==> src/rtl/vga_pkg.sv <==
// Shared display-side definitions: frame geometry defaults, pattern codes,
// writer state encoding and RGB field widths.
package vga_pkg;

  localparam int H_ACTIVE_DEFAULT  = 640;
  localparam int V_ACTIVE_DEFAULT  = 480;
  localparam int BAR_W_DEFAULT     = 80;
  localparam int CHK_SHIFT_DEFAULT = 5;

  localparam int COLOR_W = 8;
  localparam int RGB_W   = 3 * COLOR_W;
  localparam int COORD_W = 10;

  typedef enum logic [1:0] {
    PAT_BARS  = 2'd0,
    PAT_CHECK = 2'd1,
    PAT_RAMP  = 2'd2,
    PAT_SOLID = 2'd3
  } pattern_e;

  typedef enum logic [1:0] {
    ST_IDLE      = 2'd0,
    ST_WAIT_SYNC = 2'd1,
    ST_FILL      = 2'd2,
    ST_DONE      = 2'd3
  } state_e;

  // Assemble a {r, g, b} pixel word from its three channels.
  function automatic logic [RGB_W-1:0] pack_rgb(input logic [COLOR_W-1:0] r,
                                                input logic [COLOR_W-1:0] g,
                                                input logic [COLOR_W-1:0] b);
    return {r, g, b};
  endfunction

endpackage

==> src/rtl/pixel_fifo_writer_if.sv <==
// Write side of the display pixel FIFO: strobe, pixel word and full flag.
interface pixel_fifo_writer_if;
  import vga_pkg::*;

  logic             fifo_wr_en;
  logic [RGB_W-1:0] fifo_wr_data;
  logic             fifo_full;

  modport master (output fifo_wr_en, output fifo_wr_data, input fifo_full);
  modport slave  (input fifo_wr_en, input fifo_wr_data, output fifo_full);
endinterface

==> src/rtl/pixel_fifo_writer_pattern_gen.sv <==
// Combinational test-pattern generator: (x, y, pattern, solid) -> pixel.
// Kept free of state so the display side can reuse it as a reference.
module pattern_gen
  import vga_pkg::*;
#(
  parameter int BAR_W     = BAR_W_DEFAULT,
  parameter int CHK_SHIFT = CHK_SHIFT_DEFAULT
) (
  input  logic [COORD_W-1:0] x,
  input  logic [COORD_W-1:0] y,
  input  pattern_e           pattern,
  input  logic [RGB_W-1:0]   solid_rgb,
  output logic [RGB_W-1:0]   rgb
);

  logic [COORD_W-1:0] bar_quot_s;
  logic [2:0]         bar_idx_s;
  logic [COLOR_W-1:0] r_bar_s;
  logic [COLOR_W-1:0] g_bar_s;
  logic [COLOR_W-1:0] b_bar_s;
  logic               chk_white_s;
  logic               unused_y_s;

  assign bar_quot_s  = x / COORD_W'(BAR_W);
  assign bar_idx_s   = bar_quot_s[2:0];
  // Bar index bits are inverted so bar 0 is white and bar 7 is black.
  assign r_bar_s     = bar_idx_s[2] ? 8'h00 : 8'hFF;
  assign g_bar_s     = bar_idx_s[1] ? 8'h00 : 8'hFF;
  assign b_bar_s     = bar_idx_s[0] ? 8'h00 : 8'hFF;
  assign chk_white_s = x[CHK_SHIFT] ^ y[CHK_SHIFT];
  assign unused_y_s  = ^y;

  // Select the pixel colour for the requested pattern.
  always_comb begin
    rgb = {RGB_W{1'b0}};
    case (pattern)
      PAT_BARS:  rgb = pack_rgb(r_bar_s, g_bar_s, b_bar_s);
      PAT_CHECK: begin
        if (chk_white_s) begin
          rgb = {RGB_W{1'b1}};
        end else begin
          rgb = {RGB_W{1'b0}};
        end
      end
      PAT_RAMP:  rgb = pack_rgb(x[9:2], x[9:2], x[9:2]);
      PAT_SOLID: rgb = solid_rgb;
      default:   rgb = {RGB_W{1'b0}};
    endcase
  end

endmodule

==> src/rtl/pixel_fifo_writer.sv <==
// Raster-order pixel producer feeding the display pixel FIFO. Tracks x/y of
// one active frame, aligns to the display through frame_sync and writes one
// pixel per cycle whenever the FIFO has room.
module pixel_fifo_writer
  import vga_pkg::*;
#(
  parameter int H_ACTIVE  = H_ACTIVE_DEFAULT,
  parameter int V_ACTIVE  = V_ACTIVE_DEFAULT,
  parameter int BAR_W     = BAR_W_DEFAULT,
  parameter int CHK_SHIFT = CHK_SHIFT_DEFAULT
) (
  input  logic                clk,
  input  logic                rst,
  input  logic                enable,
  input  logic                frame_sync,
  input  logic [1:0]          pattern_sel,
  input  logic [RGB_W-1:0]    solid_rgb,
  pixel_fifo_writer_if.master fifo,
  output logic                frame_done,
  output logic                resync_err
);

  localparam logic [COORD_W-1:0] X_LAST = COORD_W'(H_ACTIVE - 1);
  localparam logic [COORD_W-1:0] Y_LAST = COORD_W'(V_ACTIVE - 1);

  state_e             state_q, state_d;
  logic [COORD_W-1:0] x_q, x_d;
  logic [COORD_W-1:0] y_q, y_d;
  pattern_e           pattern_q, pattern_d;
  logic [RGB_W-1:0]   solid_q, solid_d;
  logic               frame_done_q, frame_done_d;
  logic               resync_err_q, resync_err_d;

  logic               wr_en_s;
  logic               last_px_s;
  logic [RGB_W-1:0]   pix_s;

  pattern_gen #(
    .BAR_W     (BAR_W),
    .CHK_SHIFT (CHK_SHIFT)
  ) u_pattern_gen (
    .x         (x_q),
    .y         (y_q),
    .pattern   (pattern_q),
    .solid_rgb (solid_q),
    .rgb       (pix_s)
  );

  assign last_px_s = (x_q == X_LAST) && (y_q == Y_LAST);

  // Write strobe: only while filling, enabled and the FIFO has room.
  always_comb begin
    wr_en_s = 1'b0;
    if ((state_q == ST_FILL) && enable && !fifo.fifo_full) begin
      wr_en_s = 1'b1;
    end else begin
      wr_en_s = 1'b0;
    end
  end

  assign fifo.fifo_wr_en   = wr_en_s;
  assign fifo.fifo_wr_data = (state_q == ST_FILL) ? pix_s : {RGB_W{1'b0}};
  assign frame_done        = frame_done_q;
  assign resync_err        = resync_err_q;

  // Next-state, counter, pattern-latch and pulse logic.
  always_comb begin
    state_d      = state_q;
    x_d          = x_q;
    y_d          = y_q;
    pattern_d    = pattern_q;
    solid_d      = solid_q;
    frame_done_d = 1'b0;
    resync_err_d = 1'b0;

    if (!enable) begin
      // Disable wins over everything, including a pending frame_sync.
      state_d = ST_IDLE;
      x_d     = {COORD_W{1'b0}};
      y_d     = {COORD_W{1'b0}};
    end else begin
      case (state_q)
        ST_IDLE: begin
          state_d = ST_WAIT_SYNC;
        end
        ST_WAIT_SYNC, ST_DONE: begin
          if (frame_sync) begin
            state_d   = ST_FILL;
            x_d       = {COORD_W{1'b0}};
            y_d       = {COORD_W{1'b0}};
            pattern_d = pattern_e'(pattern_sel);
            solid_d   = solid_rgb;
          end else begin
            state_d = state_q;
          end
        end
        ST_FILL: begin
          if (wr_en_s && last_px_s) begin
            // Frame completed; a coincident sync is a clean restart, not an error.
            frame_done_d = 1'b1;
            x_d          = {COORD_W{1'b0}};
            y_d          = {COORD_W{1'b0}};
            if (frame_sync) begin
              state_d   = ST_FILL;
              pattern_d = pattern_e'(pattern_sel);
              solid_d   = solid_rgb;
            end else begin
              state_d = ST_DONE;
            end
          end else if (frame_sync) begin
            // Mid-frame sync: abandon the partial frame and restart at (0,0).
            resync_err_d = 1'b1;
            x_d          = {COORD_W{1'b0}};
            y_d          = {COORD_W{1'b0}};
            pattern_d    = pattern_e'(pattern_sel);
            solid_d      = solid_rgb;
          end else if (wr_en_s) begin
            if (x_q == X_LAST) begin
              x_d = {COORD_W{1'b0}};
              y_d = y_q + 10'd1;
            end else begin
              x_d = x_q + 10'd1;
            end
          end else begin
            x_d = x_q;
          end
        end
        default: begin
          state_d = ST_IDLE;
        end
      endcase
    end
  end

  // State, counters, latched pattern and registered pulses.
  always_ff @(posedge clk or negedge rst) begin
    if (!rst) begin
      state_q      <= ST_IDLE;
      x_q          <= {COORD_W{1'b0}};
      y_q          <= {COORD_W{1'b0}};
      pattern_q    <= PAT_BARS;
      solid_q      <= {RGB_W{1'b0}};
      frame_done_q <= 1'b0;
      resync_err_q <= 1'b0;
    end else begin
      state_q      <= state_d;
      x_q          <= x_d;
      y_q          <= y_d;
      pattern_q    <= pattern_d;
      solid_q      <= solid_d;
      frame_done_q <= frame_done_d;
      resync_err_q <= resync_err_d;
    end
  end

endmodule
==> src/flat_wrapper.sv <==
// flat-port wrapper written by rule: the top's interface ports become plain ports
module pixel_fifo_writer_flat import vga_pkg::*;
#(
  parameter int H_ACTIVE  = H_ACTIVE_DEFAULT,
  parameter int V_ACTIVE  = V_ACTIVE_DEFAULT,
  parameter int BAR_W     = BAR_W_DEFAULT,
  parameter int CHK_SHIFT = CHK_SHIFT_DEFAULT
)
  (clk, rst, enable, frame_sync, pattern_sel, solid_rgb, frame_done, resync_err, fifo_fifo_wr_en, fifo_fifo_wr_data, fifo_fifo_full);
  pixel_fifo_writer_if fifo_i ();
  input  logic clk;
  input  logic rst;
  input  logic enable;
  input  logic frame_sync;
  input  logic [1:0] pattern_sel;
  input  logic [RGB_W-1:0] solid_rgb;
  output logic frame_done;
  output logic resync_err;
  output wire logic [$bits(fifo_i.fifo_wr_en)-1:0] fifo_fifo_wr_en;
  output wire logic [$bits(fifo_i.fifo_wr_data)-1:0] fifo_fifo_wr_data;
  input wire logic [$bits(fifo_i.fifo_full)-1:0] fifo_fifo_full;
  assign fifo_fifo_wr_en = fifo_i.fifo_wr_en;
  assign fifo_fifo_wr_data = fifo_i.fifo_wr_data;
  assign fifo_i.fifo_full = fifo_fifo_full;
  pixel_fifo_writer #(.H_ACTIVE(H_ACTIVE), .V_ACTIVE(V_ACTIVE), .BAR_W(BAR_W), .CHK_SHIFT(CHK_SHIFT)) u_core (.clk(clk), .rst(rst), .enable(enable), .frame_sync(frame_sync), .pattern_sel(pattern_sel), .solid_rgb(solid_rgb), .fifo(fifo_i), .frame_done(frame_done), .resync_err(resync_err));
endmodule
==> config.mk <==
export PLATFORM = asap7
export DESIGN_NAME = pixel_fifo_writer_flat
export DESIGN_NICKNAME = d
export VERILOG_FILES = /design/src/rtl/vga_pkg.sv /design/src/rtl/pixel_fifo_writer_if.sv /design/src/rtl/pixel_fifo_writer_pattern_gen.sv /design/src/rtl/pixel_fifo_writer.sv /design/src/flat_wrapper.sv
export SDC_FILE = /design/constraint.sdc
export NUM_CORES = 1
export LEC_CHECK = 0
export BUFFER_PORTS_ARGS = -buffer_cell BUFx2_ASAP7_75t_R
export CAP_MARGIN = 20
export CORE_MARGIN = 0.75
export CORE_UTILIZATION = 54
export CORNER = WC
export CTS_CLUSTER_SIZE = 10
export DETAILED_ROUTE_END_ITERATION = 7
export GPL_TIMING_DRIVEN = 0
export HOLD_SLACK_MARGIN = 12.0
export PLACE_DENSITY_LB_ADDON = 0.08
export SLEW_MARGIN = 20
export SYNTH_ARGS = -nofsm -noshare
export SYNTH_HDL_FRONTEND = slang
export SYNTH_HIERARCHICAL = 1
export SYNTH_MINIMUM_KEEP_SIZE = 0
export SYNTH_SLANG_ARGS = --single-unit
==> constraint.sdc <==
# times in ps, capacitances in fF
create_clock -name clk -period 690 [get_ports clk]
set_input_delay 138 -clock clk [delete_from_list [all_inputs] [get_ports clk]]
set_output_delay 138 -clock clk [all_outputs]
set_load 2 [all_outputs]
======== After elaboration in Yosys (flattened, before gate mapping) ========
Cells that the tools add are included.
operators by class
  add/subtract/negate cells ............... 2
  multiply operators ...................... 0
  div/mod/pow operators ................... 1
  $lt $le $gt $ge ......................... 0
  eq/ne operators ......................... 13
  shift-type cells ........................ 0
  mux-type cells .......................... 32
  bitwise gates (word level) .............. 1
  reduce and logical (&&, ||, !) cells .... 13
operator list
  kind                                                                      number
  10-bit 2-to-1 mux                                                         11
  24-bit case mux with 4 select lines                                       1
  24-bit 2-to-1 mux                                                         2
  10-bit case mux with 2 select lines                                       2
  8-bit 2-to-1 mux                                                          3
  10-bit by 1-bit adder with 10-bit output (second input constant)          2
  10-bit by 7-bit divider with 10-bit output (second input constant)        1
  10-bit equality test (second input constant)                              1
  10-bit by 9-bit equality test with 1-bit output (second input constant)   1
  5-bit by 4-bit inequality test with 1-bit output (second input constant)  2
  1-bit 2-to-1 mux                                                          9
  2-bit equality test (second input constant)                               4
  2-bit 2-to-1 mux                                                          3
  3-bit inequality test (second input constant)                             2
  2-bit case mux with 3 select lines                                        1
  3-bit AND reduction                                                       2
  2-bit by 1-bit equality test with 1-bit output (second input constant)    2
  1-bit logical AND                                                         4
  2-bit logical NOT                                                         2
  4-bit AND reduction                                                       1
  3-bit by 1-bit inequality test with 1-bit output (second input constant)  1
  3-bit OR reduction                                                        1
  2-bit AND reduction                                                       1
  2-bit OR reduction                                                        1
  other kinds (2)                                                           2
storage, ports and cells
  bits in registers ....................... 50
  latch bits .............................. 0
  bits in writable memories ............... 0
  bits in read-only memories .............. 0
  memories kept ........................... 0

======== Depth between registers and ports, before layout ========
Gate-level depths: netlist (run 1).
  depth in word-level cells ............... 9
  gate-level depth with buffers ........... 8
  depth with buffers taken out ............ 7

======== Modules after synthesis ========
The synthesis (run 1) kept the hierarchy.
by module, submodules not included
  module             times used  cells each  area each (µm²)  sequential area each (µm²)
  pixel_fifo_writer  1           286         38.112           18.954
  pattern_gen        1           121         11.883           0.000

======== Worst setup path after synthesis (run 1) ========
Ideal clock, no wire load.
  path kind ............................... reg-to-output
  start ................................... register u_core.x_q[6]
  end ..................................... output fifo_fifo_wr_data[2]
  data arrival time ....................... 407.5 ps
  slack ................................... 144.5 ps
  cell stages (with the launch flop) ...... 9
  path buffers ............................ 1
  cell sequence ........................... DFFASRHQNx1 INVx1 BUFx6f INVx3 OA211x2 AOI211x1 AND4x2 AO221x1 AND3x1
between the ends
  word-level cells in the longest chain between the ends .. 4
RTL lines
  element                                     RTL line                             RTL
  start: declaration                          pixel_fifo_writer.sv:27              logic [COORD_W-1:0] x_q, x_d;
  start signal: assignment                    pixel_fifo_writer.sv:139             x_q <= {COORD_W{1'b0}};
  10-bit by 7-bit divider with 10-bit output  pixel_fifo_writer_pattern_gen.sv:24  assign bar_quot_s = x / COORD_W'(BAR_W);
  8-bit 2-to-1 mux                            pixel_fifo_writer_pattern_gen.sv:29  assign b_bar_s = bar_idx_s[0] ? 8'h00 : 8'hFF;
  24-bit case mux with 4 select lines         pixel_fifo_writer_pattern_gen.sv:36  case (pattern)
  net u_core.pix_s[2]                         pixel_fifo_writer.sv:36              logic [RGB_W-1:0] pix_s;
  24-bit 2-to-1 mux                           pixel_fifo_writer.sv:62              assign fifo.fifo_wr_data = (state_q == ST_FILL) ? pix_s : {RGB_W{1'b0}};
  end: declaration                            flat_wrapper.sv:20                   output wire logic [$bits(fifo_i.fifo_wr_data)-1:0] fifo_fifo_wr_data;
The timed path passes the listed nets, and every way through them passes these cells.

======== Final worst setup path (run 1) ========
  start ................................... register u_core.x_q[6]
  end ..................................... output fifo_fifo_wr_data[3]
Same word-level chain as after synthesis.

==> results of run 1 <==
-- metal layers --
metal	GRT usage (%)	vias up	wire length, um
M1	-	1572	-
M2	25.31	2196	397
M3	20.91	261	517
M4	2.367	40	111
M5	2.324	0	25
M6	0	0	0
M7	0	-	0
-- sequential cells by signal (all words and copies together) (netlist names) --
name	cells
u_core/y_q	10
u_core/resync_err	1
u_core/pattern_q	2
u_core/x_q	10
u_core/solid_q	24
u_core/state_q	2
u_core/frame_done	1
-- stage by stage --
step           instance area [um^2]  utilization, %  worst slack, ps  setup TNS (ps)  hold slack (ps)
4_1_cts                       59.68           66.07           0.3825               0            30.55
5_1_grt                       60.86           67.38           -6.408          -30.74            24.67
2_1_floorplan                 51.88               -            144.5               0            102.7
3_5_place_dp                  58.61           64.89            85.48               0            107.1
6_report                      60.86           67.38            7.227               0            33.92
3_3_place_gp                  58.07           64.29            88.54               0            106.8
-- cell type report --
cell class,count,area share (%)
multi-input combinational,264,42.19
buffer,30,4.288
timing repair buffer,76,10.06
sequential,50,31.15
clock buffer,6,0.8864
tap,70,3.354
tie,50,3.594
clock inverter,1,0.1198
inverter,56,4.360
-- where the power goes --
group	switching [uW]	internal [uW]	total, uW
clock	20.6	10.2	30.8
combinational	42.6	44.7	87.8
sequential	7.88	63.2	71.1
-- path summary, 6_finish.rpt --
check	from	slack (ps)	to	depth (start not counted)
setup / recovery	u_core/x_q[6]	7	fifo_fifo_wr_data[3]	9
hold / removal	rst	34	u_core/frame_done	1
setup reg to reg	u_core/x_q[6]	102	u_core/y_q[5]	9
hold reg to reg	u_core/solid_q[21]	105	u_core/solid_q[21]	2
max in group asynchronous	rst	575	u_core/solid_q[23]	2
min in group clk	solid_rgb[15]	70	u_core/solid_q[15]	2
-- worst max-delay path: stages (launching register included) --
cell and delay [ps]:
DFFASRHQNx1 116, INVx2 23, BUFx6f 34, INVx5 14, OA211x2 54, AOI211x1 25
AND4x2 73, AO221x1 41, AND3x1 42, BUFx3 32
-- timing repair --
action                     in CTS  in global routing
gates resized for setup         4                 14
setup endpoints to repair       9                 14
pin swaps                       2                  2
gates cloned                    0                  1
hold endpoints to repair        0                  0
setup buffers                   4                 12
==> summary.md, run 1 <==
| Metric | Value |
|---|---|
| Num ports | 58 |
| CTS tree | done |
| Routed Antenna Nets | 0 |
| Fin nets | 564 |
| Via density | 6.748 |
| Die area | 123.1 um^2 |
| DP Cell Count | 579 |
| Share of layout cells above drive strength 1 | 32.65% |
| Syn-to-layout area delta | 22.37% |
| Fin crit share | 98.95% |
| H-tree depth | 2 |
| Most frequent cells in the layout | 90 x BUFx2, 64 x AO21x1, 50 x DFFASRHQNx1, 50 x TIEHIx1, 47 x INVx1 |
| Max Root-Sink Buffers | 2 |
| Clock latency on the worst-skew pair | 88 ps |
| Pleak | 0.7133 uW |
| Fin. max-slew vios | 0 |
| Kind of critical path | flip-flop to output port |
| RSZ-0062 raised after global routing | yes |
| Filler Cell Count | 540 |
| Peak supply drop | 1.225 mV |
| CP Data Required Time | 552 ps |
| Starting Density | 55.06% |
| Number of inserted diodes | 0 |
| Hold Vio Cnt, Final | 0 |
| Commonest non-fill, non-tap cell in the layout | BUFx2 |
| First-pass GRT wire length | 1.671 mm |
| Type of the worst min-delay path | input pin to asynchronous set/reset pin |
| Crit-path max FO | 8 |
| Syn. warnings | 34 |
| Core Rows | 35 |
| CTS sink cnt | 50 |
| Slew @ Worst Pin | 107.1 ps |
| Layout Cells excl Fill | 603 |
| Num CTS Buffers | 5 |
| Min cycle time layout | 682.8 ps |
| Outcome | complete, no violations |
| Gpl congestion | 0.5743 |
| Die Width | 11.10 um |
| Area of the multi-input gates | 25.68 um^2 |
| Post-Route Skew | 12.06 ps |
| Drt wl/cell | 1.745 um |
| Chip height | 11.10 um |
| CORE AREA | 90.32 um^2 |
| Rel. slew slack | 66.55% |
| Fmax | 1465 MHz |
| Power consumption | 189.8 uW |
| WL final | 1.052 mm |
| Hold buffer count at CTS | 0 |
| Max cap viols | 0 |
| Gr usage total | 10.42% |
| Sequential cell area | 18.95 um^2 |
| Startpoint types | flip-flop |
| Avg Inst Size Synth | 0.1240 um^2 |
| DP Wirelength | 797.9 um |
| Port Buffer Count | 57 |
| Post-synthesis cell area | 49.73 um^2 |
| Clock transition at path regs | 73 ps |
| Power per Cell Area | 3118 nW/um^2 |
| Endpoints failing setup | 0 |
| Via Count | 4069 |
| Critical path data arrival time | 545 ps |
| First-pass iteration count of the detailed router | 4 |
| Drt drc | 0 |
| GR Overflow Total | 0 |
| Vias in the first global route | 3730 |
| Crit. End Element | output port |
| Detailed Route Iter0 Violations | 166 |
| Largest net degree at the start of global routing | 26 |
| Root Buffer Master | BUFx2 |
| Synth Instances | 401 |
No activity file was read; power rests on OpenSTA's default activity.
==> run 2, diff against run 1 <==
--- a/config.mk
+++ b/config.mk
@@ -7,6 +7,7 @@
 export LEC_CHECK = 0
 export BUFFER_PORTS_ARGS = -buffer_cell BUFx2_ASAP7_75t_R
 export CAP_MARGIN = 20
+export CORE_ASPECT_RATIO = 0.5
 export CORE_MARGIN = 0.75
 export CORE_UTILIZATION = 54
 export CORNER = WC
==> summary.md, run 2 (synthesis results as in run 1) <==
| Metric | Value |
|---|---|
| Switch share | 37.60% |
| Hold buffer count at CTS | 0 |
| P_int | 118.9 uW |
| Hold Vio Cnt, Final | 0 |
| Die area | 124.9 um^2 |
| Number of inserted diodes | 0 |
| Min Hold Slack | 40.22 ps |
| Grt M3 use | 20.35% |
| Detailed Route Iter0 Violations | 90 |
| Post-Route Skew | 5.832 ps |
| Worst setup margin | 19.56 ps |
| Critical path, cell by cell | INVx1, BUFx6f, INVx3, OA21x2, AO221x1, AND2x4, OR4x1, AND3x1, BUFx2 |
| Slew @ Worst Pin | 105.3 ps |
| Drt drc | 0 |
| Gpl congestion | 0.5505 |
| Clock latency on the worst-skew pair | 86 ps |
| Vias in the first global route | 3736 |
| M2 Track Usage GR | 24.28% |
| Clock transition at path regs | 45 ps |
| Post-Route Utilization | 67.75% |
| Peak supply drop | 1.152 mV |
| Min cycle time layout | 670.4 ps |
| Startpoint types | flip-flop |
| Psw | 72.05 uW |
| Drt wl/cell | 1.782 um |
| DP Wirelength | 778.5 um |
| Num ports | 58 |
| Syn-to-layout area delta | 19.64% |
| WL final | 1.023 mm |
| Clk pwr share | 17.8% |
| Grt M4 use | 2.940% |
| Port Buffer Count | 57 |
| CTS sink cnt | 50 |
| GR Overflow Total | 0 |
| CTS tree | done |
| CORE AREA | 87.83 um^2 |
| H-tree depth | 2 |
| Endpoints failing setup | 0 |
| Most frequent cells in the layout | 86 x BUFx2, 64 x AO21x1, 50 x DFFASRHQNx1, 50 x TIEHIx1, 48 x INVx1 |
| Max incr delay on CP | 110 ps |
| Delay-heaviest family, CP | simple AND/OR/NAND/NOR gates |
| Comb pwr share | 45.0% |
| Root Buffer Master | BUFx4 |
| CP Data Required Time | 552 ps |
| Top reg by flops | u_core/solid_q |
| Fmax | 1492 MHz |
| Regs by FF count | u_core/solid_q (24), u_core/x_q (10), u_core/y_q (10) |
| Slowest stage cell on the critical path | DFFASRHQNx1 |
| Via density | 6.967 |
| Core Rows | 24 |
| Most used routing layer in global routing | M2 |
| Max cap viols | 0 |
| Max Root-Sink Buffers | 2 |
| Gr usage total | 10.31% |
| Share of layout cells above drive strength 1 | 31.56% |
| Largest net degree at the start of global routing | 25 |
| Filler Cell Count | 516 |
| Commonest non-fill, non-tap cell in the layout | BUFx2 |
| Via Count | 3999 |
| Fin. max-slew vios | 0 |
| Rel. slew slack | 67.10% |
| Sequential power share | 37.1% |
| Critical path data arrival time | 532 ps |
| Starting Density | 56.62% |
| Crit-path max FO | 7 |
| Worst slack, placed | 93.03 ps |
| Outcome | complete, no violations |
| RSZ-0062 raised after global routing | no |
| Num CTS Buffers | 5 |
| Fin crit share | 97.17% |
| Max reg flops | 24 |
| Chip height | 8.286 um |
| Die Width | 15.07 um |
| WP buf/inv | 4 |
| First-pass GRT wire length | 1.655 mm |
| Routed Antenna Nets | 0 |
| Kind of critical path | flip-flop to output port |
| Pleak | 0.6861 uW |
| Power per Cell Area | 3220 nW/um^2 |
| Crit. End Element | output port |
| Setup TNS | 0 ps |
| Fin nets | 557 |
| First-pass iteration count of the detailed router | 4 |
| Type of the worst min-delay path | input pin to asynchronous set/reset pin |
run 2: cell types whose count changed in the layout (fill, tap and decap cells not counted):
cell and delta:
BUFx8 -1, BUFx6f -2, BUFx4 +5, INVx1 +1
INVx5 -1, INVx4 +2, BUFx3 -6, BUFx2 -4
INVx2 -1
run 2: repair_timing:
action                                  CTS  global route
pin swaps                                 0             2
setup buffers                             3             7
endpoints found under the setup margin    7            13
gates resized for setup                   0             6
run 2: final timing paths:
| path | startpoint | to | slack [ps] | cells past startpoint |
|---|---|---|---|---|
| max | u_core/x_q[8] | fifo_fifo_wr_data[11] | 20 | 9 |
| min | rst | u_core/solid_q[15] | 40 | 1 |
| max reg2reg | u_core/x_q[6] | u_core/y_q[5] | 113 | 9 |
| min reg2reg | u_core/solid_q[21] | u_core/solid_q[21] | 108 | 2 |
| max in group asynchronous | rst | u_core/y_q[9] | 577 | 2 |
| min in group clk | solid_rgb[4] | u_core/solid_q[4] | 76 | 2 |
run 2: worst register-to-register path, stage by stage (launching register included):
cell and delay [ps]:
DFFASRHQNx1 107, BUFx2 40, BUFx2 31, OR3x1 53
OR5x1 91, OR4x1 81, AO21x1 43, BUFx3 38
OA211x2 64, BUFx3 29
run 2: layer usage:
| layer | up-vias | wire length [um] |
|---|---|---|
| M7 | - | 0 |
| M6 | 0 | 0 |
| M5 | 0 | 33 |
| M4 | 44 | 117 |
| M3 | 244 | 479 |
| M2 | 2153 | 391 |
| M1 | 1558 | - |
run 2: cell type report:
type / instances / area [um^2] / area share, %
Buffer: 30 / 2.552 / 4.288
Clock inverter: 2 / 0.1750 / 0.2940
Clock buffer: 5 / 0.5103 / 0.8576
Tap cell: 48 / 1.400 / 2.352
Sequential cell: 50 / 18.95 / 31.85
Tie cell: 50 / 2.187 / 3.676
Multi-Input combinational cell: 264 / 25.68 / 43.15
Timing Repair Buffer: 69 / 5.438 / 9.140
Inverter: 56 / 2.610 / 4.386
run 2: stage by stage:
| stage | instances | total power [uW] | instance area [um^2] |
|---|---|---|---|
| 3_5_place_dp | 557 | 158.5 | 57.97 |
| 3_3_place_gp | 555 | 157.2 | 57.43 |
| 2_1_floorplan | 450 | 143.4 | 51.88 |
| 4_1_cts | 567 | 191.6 | 58.87 |
| 5_1_grt | 574 | 199.4 | 59.50 |
| 6_report | 574 | 191.6 | 59.50 |
run 2: power groups by stage:
stage	Combinational (uW)	Clock (uW)	Sequential [uW]
6_report	86.3	34.2	71.1
4_1_cts	86.1	34.4	71.2
3_3_place_gp	84.5	0	72.6
2_1_floorplan	71.8	0	71.5
3_5_place_dp	85.9	0	72.6
5_1_grt	91.5	36.0	71.9
==> run 3, diff against run 2 <==
==> constraint.sdc (replaced) <==
# times in ps, capacitances in fF
create_clock -name clk -period 770 [get_ports clk]
set_input_delay 154 -clock clk [delete_from_list [all_inputs] [get_ports clk]]
set_output_delay 154 -clock clk [all_outputs]
set_load 2 [all_outputs]
==> summary.md, run 3 (synthesis results as in run 1) <==
| Metric | Value |
|---|---|
| Outcome | complete, no violations |
| First-pass iteration count of the detailed router | 4 |
| Power per Cell Area | 2924 nW/um^2 |
| Commonest non-fill, non-tap cell in the layout | BUFx2 |
| Drt drc | 0 |
| First-pass GRT wire length | 1.647 mm |
| Core Rows | 24 |
| Rel. slew slack | 67.56% |
| Number of inserted diodes | 0 |
| GR Overflow Total | 0 |
| WL M2 | 398 um |
| CTS sink cnt | 50 |
| Hold buffer count at CTS | 0 |
| Worst setup margin | 57.31 ps |
| Die area | 124.9 um^2 |
| Detailed Route Iter0 Violations | 97 |
| Final Instance Area | 58.66 um^2 |
| Via density | 7.004 |
| Most frequent cells in the layout | 77 x BUFx2, 64 x AO21x1, 52 x INVx1 |
| Via Count | 3950 |
| DP Area | 57.97 um^2 |
| H-tree depth | 2 |
| Min cycle time layout | 712.7 ps |
| Slowest stage cell on the critical path | DFFASRHQNx1 |
| Filler Cell Count | 522 |
| Vias in the first global route | 3716 |
| Num ports | 58 |
| Pleak | 0.6595 uW |
| Port Buffer Count | 57 |
| Hold Vio Cnt, Final | 0 |
| Post-Route Utilization | 66.78% |
| DP Wirelength | 778.5 um |
| Routed Antenna Nets | 0 |
| M3 wire len | 468 um |
| Critical path data arrival time | 559 ps |
| Max cap viols | 0 |
| RSZ-0062 raised after global routing | no |
| Slew @ Worst Pin | 103.8 ps |
| Drt wl/cell | 1.794 um |
| CP Data Required Time | 616 ps |
| Max incr delay on CP | 114 ps |
| Crit-path max FO | 10 |
| Root Buffer Master | BUFx4 |
| Crit. End Element | output port |
| Post-Route Skew | 5.702 ps |
| Largest net degree at the start of global routing | 25 |
| Num CTS Buffers | 5 |
| CTS tree | done |
| Fin. max-slew vios | 0 |
| Clock latency on the worst-skew pair | 86 ps |
| Fmax | 1403 MHz |
| Syn-to-layout area delta | 17.94% |
| Chip height | 8.286 um |
| Setup TNS | 0 ps |
| CORE AREA | 87.83 um^2 |
| Gpl congestion | 0.5505 |
| Die Width | 15.07 um |
| Fin nets | 547 |
| Peak supply drop | 1.034 mV |
| Clock transition at path regs | 44 ps |
| Critical path, cell by cell | INVx1, BUFx6f, INVx3, OA211x2, AOI211x1, AND4x2, AO221x1, AND3x1, BUFx2 |
| Max Root-Sink Buffers | 2 |
| WL final | 1.012 mm |
| Regs by FF count | u_core/solid_q (24), u_core/x_q (10), u_core/y_q (10) |
| M4 wire len | 112 um |
| Kind of critical path | flip-flop to output port |
| Startpoint types | flip-flop |
| Type of the worst min-delay path | input pin to asynchronous set/reset pin |
| Starting Density | 56.62% |
| PostCTS Resize Cnt | 0 |
| Post CTS Setup Buffer Count | 0 |
| Gr usage total | 10.27% |
| Max reg flops | 24 |
| Endpoints failing setup | 0 |
| Top reg by flops | u_core/solid_q |
| Fin crit share | 92.56% |
| Share of layout cells above drive strength 1 | 29.46% |
| Worst slack, placed | 157.0 ps |
run 3: cell count changes in the layout (fill, tap and decap cells not counted), sizes merged:
cell,change
BUF,-10
run 3: stage by stage:
step           hold WS [ps]  total power [uW]  instances
2_1_floorplan         102.7             128.5        450
5_1_grt               52.34             178.7        564
3_5_place_dp          104.6             142.1        557
6_report              56.20             171.5        564
4_1_cts               55.00             171.8        564
3_3_place_gp          106.2             140.9        555
run 3: where the power goes:
part	total, uW	internal, uW	switching (uW)
sequential	63.7	56.6	6.96
clock	30.4	10.3	20.1
combinational	77.4	39.6	37.3
run 3: layer usage:
metal,track usage (%),share of wire (%)
M2,24.16,39
M3,20.25,46
M4,2.940,11
M5,2.481,3.3
M6,0,0
M7,0,0
run 3: worst max-delay path: cells and delay by family, from the launching register on:
family,cells,cell delay (ps)
buffers and inverters,4,130
AOI/OAI and AO/OA,3,118
and+or+nand+nor,2,109
DFF,1,114
run 3: worst paths after layout:
path	from	to	slack [ps]	cells past startpoint
setup / recovery	u_core/x_q[6]	fifo_fifo_wr_data[3]	57	9
hold / removal	rst	u_core/solid_q[14]	56	1
setup reg to reg	u_core/x_q[0]	u_core/y_q[5]	216	7
hold reg to reg	u_core/solid_q[21]	u_core/solid_q[21]	108	2
max in group asynchronous	rst	u_core/y_q[7]	640	2
min in group clk	solid_rgb[4]	u_core/solid_q[4]	93	2
run 3: final cells by class:
type | instances | area (um^2) | area share, %
Clock buffer | 5 | 0.5103 | 0.8700
Timing Repair Buffer | 59 | 4.695 | 8.004
Inverter | 56 | 2.537 | 4.325
Sequential cell | 50 | 18.95 | 32.31
Buffer | 30 | 2.522 | 4.300
Tie cell | 50 | 2.187 | 3.729
Tap cell | 48 | 1.400 | 2.386
Clock inverter | 2 | 0.1750 | 0.2983
Multi-Input combinational cell | 264 | 25.68 | 43.77
